==> config.mk <==
export PLATFORM = ihp-sg13g2
export DESIGN_NAME = rot_tile_sched
export DESIGN_NICKNAME = d
export VERILOG_FILES = /design/src/rtl/rot_tile_sched.sv
export SDC_FILE = /design/constraint.sdc
export NUM_CORES = 1
export LEC_CHECK = 0
export BUFFER_PORTS_ARGS = -buffer_cell sg13g2_buf_2
export CAP_MARGIN = 15
export CORE_ASPECT_RATIO = 1.25
export CORE_MARGIN = 18
export CORE_UTILIZATION = 33
export DETAILED_ROUTE_END_ITERATION = 10
export GPL_TIMING_DRIVEN = 0
export HOLD_SLACK_MARGIN = 0.12
export PLACE_DENSITY = 0.51
export REMOVE_ABC_BUFFERS = 1
export SYNTH_ARGS = -nofsm -noshare
export SYNTH_HDL_FRONTEND = slang
export SYNTH_SLANG_ARGS = --single-unit
==> constraint.sdc <==
create_clock -name I_HCLK -period 5.45 [get_ports I_HCLK]
set_input_delay 0.2725 -clock I_HCLK [delete_from_list [all_inputs] [get_ports I_HCLK]]
set_output_delay 0.2725 -clock I_HCLK [all_outputs]
set_load 0.02 [all_outputs]
==> src/rtl/rot_tile_sched.sv <==
// Tile scheduler for the rotate engine: walks the source image in 4x4 tiles and
// issues 4 row reads then 4 rotated (90 deg clockwise) column writes per tile.
module rot_tile_sched #(
    parameter int ADDR_W = 32,
    parameter int DIM_W  = 12
) (
    input  logic              I_HCLK,
    input  logic              I_HRESET_N,
    input  logic              I_GO,
    input  logic              I_ABORT,
    input  logic [ADDR_W-1:0] I_SRC_ADDR,
    input  logic [ADDR_W-1:0] I_DST_ADDR,
    input  logic [DIM_W-1:0]  I_WIDTH,
    input  logic [DIM_W-1:0]  I_HEIGHT,
    input  logic              I_DMA_READY,
    output logic              O_START,
    output logic [ADDR_W-1:0] O_ADDR,
    output logic              O_WRITE,
    output logic              O_SIZE,
    output logic              O_COUNT,
    output logic [1:0]        O_ROW_SEL,
    output logic              O_BUSY,
    output logic              O_DONE,
    output logic              O_ERR,
    output logic              O_ABORTED
);

    typedef enum logic [2:0] {
        IDLE,
        ISSUE,
        WAIT,
        ADV,
        FIN
    } state_t;

    state_t            state_q, state_d;
    logic [ADDR_W-1:0] src_q, dst_q;
    logic [DIM_W-1:0]  w_q, h_q;
    logic [DIM_W-1:0]  tx_q, tx_d, ty_q, ty_d;
    logic [1:0]        k_q, k_d;
    logic              wr_phase_q, wr_phase_d;
    logic              wait_first_q;
    logic              abort_pend_q;
    logic [ADDR_W-1:0] addr_q, next_addr;
    logic              write_q;
    logic [1:0]        row_sel_q;

    logic geom_ok, accept, load_cmd, start, done, err, aborted;
    logic last_k, last_tx, last_ty;

    assign geom_ok = (I_WIDTH != '0) && (I_HEIGHT != '0) &&
                     (I_WIDTH[1:0] == 2'b00) && (I_HEIGHT[1:0] == 2'b00);
    assign last_k  = (k_q == 2'd3);
    assign last_tx = (tx_q == w_q - DIM_W'(4));
    assign last_ty = (ty_q == h_q - DIM_W'(4));

    // NOTE: every signal driven here gets a default first, so no path can infer a latch.
    always_comb begin
        state_d    = state_q;
        tx_d       = tx_q;
        ty_d       = ty_q;
        k_d        = k_q;
        wr_phase_d = wr_phase_q;
        accept     = 1'b0;
        load_cmd   = 1'b0;
        start      = 1'b0;
        done       = 1'b0;
        err        = 1'b0;
        aborted    = 1'b0;
        case (state_q)
            IDLE: begin
                if (I_GO) begin
                    if (geom_ok) begin
                        accept     = 1'b1;
                        load_cmd   = 1'b1;
                        tx_d       = '0;
                        ty_d       = '0;
                        k_d        = '0;
                        wr_phase_d = 1'b0;
                        state_d    = ISSUE;
                    end else begin
                        err = 1'b1;
                    end
                end
            end
            ISSUE: begin
                // Abort wins over ready so no command leaves once abort is seen.
                if (I_ABORT) begin
                    aborted = 1'b1;
                    state_d = IDLE;
                end else if (I_DMA_READY) begin
                    start   = 1'b1;
                    state_d = WAIT;
                end
            end
            WAIT: begin
                // Ready is still stale in the first WAIT cycle.
                if (!wait_first_q && I_DMA_READY) begin
                    if (abort_pend_q || I_ABORT) begin
                        aborted = 1'b1;
                        state_d = IDLE;
                    end else begin
                        state_d = ADV;
                    end
                end
            end
            ADV: begin
                k_d = k_q + 2'd1;
                if (last_k) begin
                    wr_phase_d = ~wr_phase_q;
                    if (wr_phase_q) begin
                        if (last_tx) begin
                            tx_d = '0;
                            ty_d = ty_q + DIM_W'(4);
                        end else begin
                            tx_d = tx_q + DIM_W'(4);
                        end
                    end
                end
                if (wr_phase_q && last_k && last_tx && last_ty) begin
                    state_d = FIN;
                end else begin
                    load_cmd = 1'b1;
                    state_d  = ISSUE;
                end
            end
            FIN: begin
                done    = 1'b1;
                state_d = IDLE;
            end
            default: state_d = IDLE;
        endcase
    end

    // Address of the command about to enter ISSUE, from the next tile indices.
    always_comb begin
        logic [ADDR_W-1:0] line;
        line      = '0;
        next_addr = '0;
        if (accept) begin
            next_addr = I_SRC_ADDR;
        end else if (!wr_phase_d) begin
            line      = ADDR_W'(ty_d) + ADDR_W'(k_d);
            next_addr = src_q + line * ADDR_W'(w_q) + ADDR_W'(tx_d);
        end else begin
            line      = ADDR_W'(tx_d) + ADDR_W'(k_d);
            next_addr = dst_q + line * ADDR_W'(h_q) + ADDR_W'(h_q)
                        - ADDR_W'(4) - ADDR_W'(ty_d);
        end
    end

    // NOTE: sequential state uses non-blocking assignments so all registers update together.
    always_ff @(posedge I_HCLK or negedge I_HRESET_N) begin
        if (!I_HRESET_N) begin
            state_q      <= IDLE;
            src_q        <= '0;
            dst_q        <= '0;
            w_q          <= '0;
            h_q          <= '0;
            tx_q         <= '0;
            ty_q         <= '0;
            k_q          <= '0;
            wr_phase_q   <= 1'b0;
            wait_first_q <= 1'b0;
            abort_pend_q <= 1'b0;
            addr_q       <= '0;
            write_q      <= 1'b0;
            row_sel_q    <= '0;
        end else begin
            state_q      <= state_d;
            tx_q         <= tx_d;
            ty_q         <= ty_d;
            k_q          <= k_d;
            wr_phase_q   <= wr_phase_d;
            wait_first_q <= start;
            abort_pend_q <= (state_q == WAIT) ? (abort_pend_q | I_ABORT) : 1'b0;
            if (accept) begin
                src_q <= I_SRC_ADDR;
                dst_q <= I_DST_ADDR;
                w_q   <= I_WIDTH;
                h_q   <= I_HEIGHT;
            end
            if (state_d == IDLE) begin
                addr_q    <= '0;
                write_q   <= 1'b0;
                row_sel_q <= '0;
            end else if (load_cmd) begin
                addr_q    <= next_addr;
                write_q   <= wr_phase_d;
                row_sel_q <= k_d;
            end
        end
    end

    assign O_START   = start;
    assign O_ADDR    = addr_q;
    assign O_WRITE   = write_q;
    assign O_SIZE    = 1'b1;
    assign O_COUNT   = 1'b0;
    assign O_ROW_SEL = row_sel_q;
    assign O_BUSY    = (state_q != IDLE);
    assign O_DONE    = done;
    assign O_ERR     = err;
    assign O_ABORTED = aborted;

endmodule

==> results.yml, run 1 <==
timing:
  timing.setup.tns_ns: -14.59
  drv_fanout: 1
  min_period_over_period: 1.177
  clock-skew-final_ns: 0.02473
  fmaxAchievable_ghz: 0.1559
  finalWorstPathRequiredPeriod_ns: 6.414
  hold_viol_final: 0
  timing.max_slew.rel_slack: 0.7013
  slew_viol_final: 0
  setup_ws_ns: -0.9641
  worst_hold_slack_ns: 0.1669
  rsz0062_at_grt: "true"
  timing_worst_slew_pin_value_ns: 0.7489
  final-setup-viol-count: 22
clock_tree:
  tritoncts: "done"
  cts-root-to-sink-buffers: 3
  path_clk_slew_ns: 0.03
  worst_skew_pair.late_latency_ns: 0.34
  cts_htree_levels: 5
  cts_root_buffer: "sg13g2_buf_16"
  cts_inserted_buffers: 49
  clock-sinks: 155
setup_path:
  worst_path_largest_cell_delay_ns: 0.26
  startpoint_type: "flop"
  required_time_at_the_worst_slack_endpoint_ns: 5.65
  critical-path-slowest-cell: "sg13g2_or4_1"
  timing.critical_path.to_type: "flop"
  worst_path_most_repeated_cell: "sg13g2_o21ai_1"
  critPathKind: "reg2reg"
  worstPathArrival_ns: 6.62
  max_fo_critical_path: 8
drt:
  route.detailed.vias_per_inst: 6.908
  drc: 0
  num_vias: 42920
  wl_um: 205600
  route.detailed.wl_per_inst_um: 33.09
  drt_pass1_iterations: 5
  postRouteAntennaNets: 0
  drt_iter0_drc: 3644
die:
  die-area_mm2: 0.2202
  initial_util: 0.3331
  floorplan.die.width_um: 423.3
  core.rowCount: 127
  taps: 0
  design.portCount: 135
  die_h_um: 520.1
  design.core.area_mm2: 0.1857
synth:
  netlist-cell-type-count: 48
  synth_seq_area_share: 0.1227
  synthesized_area_per_cell_um2: 11.40
  syn_inst: 5429
  yosysWarningCount: 1
  syn_area_mm2: 0.06187
  synth.ff_latch_count: 155
  yosys_most_used_dff: "sg13g2_dfrbpq_1"
min_path:
  holdCritPathClass: "in2reg"
global_routing:
  grt_residual_overflow: 0
  grt_first_pass_wirelength_um: 291400
  grt_pass1_vias: 38430
  grt_start_max_net_pins: 17
  grtUsageTotal: 0.1149
  antenna_violations_before_repair: 2
final_layout:
  mostFrequentLayoutCells: "925 x sg13g2_buf_1, 603 x sg13g2_nand2_1, 521 x sg13g2_o21ai_1"
  leading_cell_type_in_the_layout_fill_and_taps_excluded: "sg13g2_buf_1"
  fraction_of_layout_instances_using_a_drive_strength_above_1: 0.1335
  fin_cells: 6213
  design.final.nets: 6300
  flow.area_growth_from_synthesis_pct: 16.06
run_status:
  violations: "fanout limit, setup timing"
  status: "complete, but fails checks"
place:
  dp.cells: 5286
  gp_routability_congestion: 0.4923
  port_buffers: 132
  hpwl_detailed_um: 160400
run:
  cap_viol_max_count: 0
## critical path, delay by kind of cell (launching register included)
family	cells	cell delay, ns
flip-flops	1	0.22
AO/OA/AOI/OAI	18	2.28
AND/OR/NAND/NOR	9	1.33
XOR/XNOR	3	0.43
multiplexers	3	0.59
buffers and inverters	13	1.43
## routing by layer
metal | share of wire | wire length, um | GRT usage
Metal3 | 0.39 | 79980 | 0.1635
Metal2 | 0.47 | 95700 | 0.2769
Metal4 | 0.14 | 28920 | 0.03170
Metal5 | 0.0049 | 1015 | 0.0005253
## per-stage QoR
stage / setup slack (ns) / util / instance area, um^2
detailed placement: -5.022 / 0.3160 / 58690
finish: -0.9641 / 0.3866 / 71810
global route: -1.315 / 0.3866 / 71800
CTS: -0.7365 / 0.3663 / 68030
global placement: -22.75 / 0.2971 / 55180
floorplan: -10.86 / - / 53980
## Yosys cell counts, types with 16 or more instances
cell             count  area [um^2]
sg13g2_and4_1       40        580.6
sg13g2_mux2_1      137         2486
sg13g2_o21ai_1     521         4727
sg13g2_nand4_1     124         1350
sg13g2_nand3_1     233         2114
sg13g2_buf_8        59         1392
sg13g2_inv_1       157        854.6
sg13g2_buf_2       146         1325
sg13g2_buf_4       107         1553
sg13g2_and2_1      127         1152
sg13g2_dfrbpq_1    155         7593
sg13g2_a22oi_1     172         1866
sg13g2_nor2_1      433         3143
sg13g2_buf_1       436         3164
sg13g2_xor2_1      151         2192
sg13g2_nand3b_1     32        406.4
sg13g2_or4_1        34        493.5
sg13g2_or3_1        48        609.6
sg13g2_nand2_1     626         4543
sg13g2_a221oi_1    146         2119
sg13g2_nor2b_1      55        499.0
sg13g2_and3_1       56        711.2
sg13g2_xnor2_1     445         6459
sg13g2_nand2b_1     88        798.3
sg13g2_nor4_1       58        631.4
sg13g2_nor3_1      143         1297
sg13g2_a21oi_1     369         3348
sg13g2_a21o_1      171         2172
sg13g2_or2_1        62        562.5
sg13g2_nor4_2       16        348.4
## cell type report
| class | count | area, um^2 |
|---|---|---|
| Timing Repair Buffer | 1485 | 14540 |
| Tie cell | 2 | 14.52 |
| Antenna cell | 3 | 16.33 |
| Sequential cell | 155 | 7615 |
| Fill cell | 12360 | 113900 |
| Inverter | 171 | 1027 |
| Multi-Input combinational cell | 4343 | 46350 |
| Clock buffer | 49 | 2223 |
| Clock inverter | 5 | 27.22 |
## final timing paths
| path | startpoint | to | slack [ns] | depth (start not counted) |
|---|---|---|---|---|
| worst max-delay path | w_q[6] | O_ADDR[29] | -0.96 | 46 |
| min in group asynchronous | I_HRESET_N | ty_q[4] | 0.70 | 3 |
| max in group asynchronous | I_HRESET_N | src_q[0] | 3.67 | 6 |
| worst max register to register | w_q[6] | O_ADDR[29] | -0.96 | 46 |
| worst min register to register | O_ADDR[22] | O_ADDR[22] | 0.28 | 2 |
| worst min-delay path | I_WIDTH[9] | w_q[9] | 0.17 | 3 |
## cells by family after synthesis
kind of cell              Yosys count  share of synthesized area
AOI/OAI and AO/OA                1395                     0.2338
xor gates and xnor gates          596                     0.1398
buffers and inverters             929                     0.1433
DFF                               155                     0.1227
muxes                             141                    0.04176
other                               2                  0.0002346
and+or+nand+nor                  2211                     0.3183
## repair_timing
item,in CTS,in global routing
setup endpoints to repair,30,26
setup buffers,524,330
pin swaps,293,356
hold endpoints to repair,103,8
gates resized for setup,430,234
hold buffers,75,8
## sequential cells by signal (all words and copies together) (netlist names)
name / flops
O_WRITE: 1
tx_q: 12
h_q: 12
O_ROW_SEL: 2
w_q: 12
dst_q: 32
wait_first_q: 1
abort_pend_q: 1
O_ADDR: 32
state_q: 3
src_q: 32
wr_phase_q: 1
ty_q: 12
k_q: 2
Power of run 1 is not shown: default switching activity piles up to over one toggle a cycle in this logic, so the estimate is an artifact.
==> run 2, diff against run 1 <==
--- a/config.mk
+++ b/config.mk
@@ -7,13 +7,15 @@
 export LEC_CHECK = 0
 export BUFFER_PORTS_ARGS = -buffer_cell sg13g2_buf_2
 export CAP_MARGIN = 15
+export CELL_PAD_IN_SITES_DETAIL_PLACEMENT = 1
+export CELL_PAD_IN_SITES_GLOBAL_PLACEMENT = 1
 export CORE_ASPECT_RATIO = 1.25
 export CORE_MARGIN = 18
 export CORE_UTILIZATION = 33
 export DETAILED_ROUTE_END_ITERATION = 10
 export GPL_TIMING_DRIVEN = 0
 export HOLD_SLACK_MARGIN = 0.12
-export PLACE_DENSITY = 0.51
+export PLACE_DENSITY = 0.63
 export REMOVE_ABC_BUFFERS = 1
 export SYNTH_ARGS = -nofsm -noshare
 export SYNTH_HDL_FRONTEND = slang
==> constraint.sdc (replaced) <==
create_clock -name I_HCLK -period 5.9 [get_ports I_HCLK]
set_input_delay 0.295 -clock I_HCLK [delete_from_list [all_inputs] [get_ports I_HCLK]]
set_output_delay 0.295 -clock I_HCLK [all_outputs]
set_load 0.02 [all_outputs]
==> run 2 against run 1 <==
Net effect:
- the run still ends with fanout limit, setup timing unresolved
- critical endpoint is now O_ADDR[30]
- die area is the same
- via count grew 0.13%
- clock-buffer cell count is the same
- utilization shrank 0.84 points
- maximum frequency shrank 2.2%
- final cell count shrank 1.9%
- critical path type unchanged
- routed wire length grew 7.1%
==> results.yml, run 2 (synthesis results as in run 1) <==
die:
  initial_util: 0.3331
  core.rowCount: 127
  floorplan.die.width_um: 423.3
  die-area_mm2: 0.2202
  die_h_um: 520.1
  design.portCount: 135
  taps: 0
  design.core.area_mm2: 0.1857
setup_path:
  reg2reg_depth: 47
  required_time_at_the_worst_slack_endpoint_ns: 6.10
  worstSetupStartpoint: "tx_q[6]"
  max_fo_critical_path: 8
  rr_startpoint: "tx_q[6]"
  critical-path-slowest-cell: "sg13g2_dfrbpq_1"
  critPathKind: "reg2reg"
  worstPathArrival_ns: 6.76
  worstReg2RegEnd: "O_ADDR[30]"
  worst_path_largest_cell_delay_ns: 0.33
  critical_path_endpoint: "O_ADDR[30]"
  timing.critical_path.to_type: "flop"
  startpoint_type: "flop"
  setup.reg_to_reg.worst_slack_ns: -0.66
timing:
  timing_worst_slew_pin_value_ns: 0.7152
  worst_hold_slack_ns: 0.2890
  rsz0062_at_grt: "true"
  min_period_over_period: 1.112
  clock-skew-final_ns: 0.05606
  setup_ws_ns: -0.6589
  timing.max_slew.rel_slack: 0.7148
  fmaxAchievable_ghz: 0.1525
  drv_fanout: 1
  finalWorstPathRequiredPeriod_ns: 6.559
  slew_viol_final: 0
  final-setup-viol-count: 18
  hold_viol_final: 0
clock_tree:
  cts_inserted_buffers: 49
  cts_root_buffer: "sg13g2_buf_16"
  worst_skew_pair.late_latency_ns: 0.35
  cts_htree_levels: 5
  tritoncts: "done"
  cts-root-to-sink-buffers: 3
  clock-sinks: 155
  path_clk_slew_ns: 0.02
final_layout:
  leading_cell_type_in_the_layout_fill_and_taps_excluded: "sg13g2_buf_1"
  fill_cells: 14360
  mostFrequentLayoutCells: "838 x sg13g2_buf_1, 607 x sg13g2_nand2_1, 521 x sg13g2_o21ai_1"
  design.final.nets: 6187
  fraction_of_layout_instances_using_a_drive_strength_above_1: 0.1251
  flow.area_growth_from_synthesis_pct: 13.54
run:
  cap_viol_max_count: 0
run_status:
  status: "complete, but fails checks"
  violations: "fanout limit, setup timing"
drt:
  route.detailed.vias_per_inst: 7.048
  route.detailed.wl_per_inst_um: 36.11
  drt_pass1_iterations: 5
  drc: 0
  postRouteAntennaNets: 0
  wl_um: 220200
  drt_iter0_drc: 3747
  num_vias: 42980
place:
  hpwl_detailed_um: 171200
  gp_routability_congestion: 0.4857
  port_buffers: 132
global_routing:
  use_metal3: 0.1748
  grt_pass1_vias: 40410
  grt_residual_overflow: 0
  grt_start_max_net_pins: 17
  antenna_violations_before_repair: 5
  globalRoutemetal2Util: 0.3106
  grt_first_pass_wirelength_um: 315700
  gr-max-usage-layer: "Metal2"
  grtUsageTotal: 0.1240
  grt.metal4_usage: 0.02458
min_path:
  holdCritPathClass: "reg2reg"
## run 2: timing repair
action / CTS / global route
setup buffers: 551 / 204
setup endpoints to repair: 28 / 24
endpoints found under the hold margin: 101 / 10
gates resized for setup: 424 / 144
hold buffers: 76 / 10
pin swaps: 286 / 209
## run 2: through the flow
| step | cell area (um^2) | util | TNS [ns] | cells | setup slack [ns] |
|---|---|---|---|---|---|
| final | 70250 | 0.3782 | -8.317 | 6098 | -0.6589 |
| after global routing | 70240 | 0.3782 | -15.62 | 6097 | -1.043 |
| after CTS | 68100 | 0.3667 | -2.951 | 5936 | -0.2710 |
| after detailed placement | 58640 | 0.3157 | -93.79 | 5279 | -4.508 |
| after global placement | 55180 | 0.2971 | -1860.41 | 4803 | -22.53 |
| after floorplan | 53980 | - | -720.35 | 4671 | -10.43 |
## run 2: worst min path at each step
stage | startpoint | to | slack, ns | depth (start not counted)
after CTS | I_DST_ADDR[10] | dst_q[10] | 0.16 | 3
after global placement | O_ADDR[22] | O_ADDR[22] | 0.27 | 2
after global routing | I_DMA_READY | state_q[1] | 0.16 | 4
final | O_ADDR[22] | O_ADDR[22] | 0.29 | 2
after floorplan | abort_pend_q | abort_pend_q | 0.30 | 2
after detailed placement | O_ADDR[22] | O_ADDR[22] | 0.28 | 2
## run 2: worst max-delay path, delay by kind of cell (launching register included)
family          cells  cell delay [ns]
compound gates     16             2.26
xor+xnor            2             0.32
buf+inv            14             1.63
flops               1             0.33
mux                 2             0.39
simple gates       13             1.54
## run 2: cell type report
type | count | area (um^2) | area share
multi-input cells | 4343 | 46200 | 0.6577
repair buffers | 1372 | 13160 | 0.1874
flip-flops and latches | 155 | 7611 | 0.1084
clock buffers | 49 | 2223 | 0.03164
inverters | 171 | 1002 | 0.01426
clock inverters | 5 | 27.22 | 0.0003874
tie cells | 2 | 14.52 | 0.0002066
diodes | 1 | 5.443 | 0.00007749
## run 2: layer usage
layer / share of wire / routed length (um)
Metal2: 0.49 / 108800
Metal3: 0.39 / 85720
Metal5: 0.0027 / 589
Metal4: 0.11 / 25140
Power of run 2 is left out for the same reason.
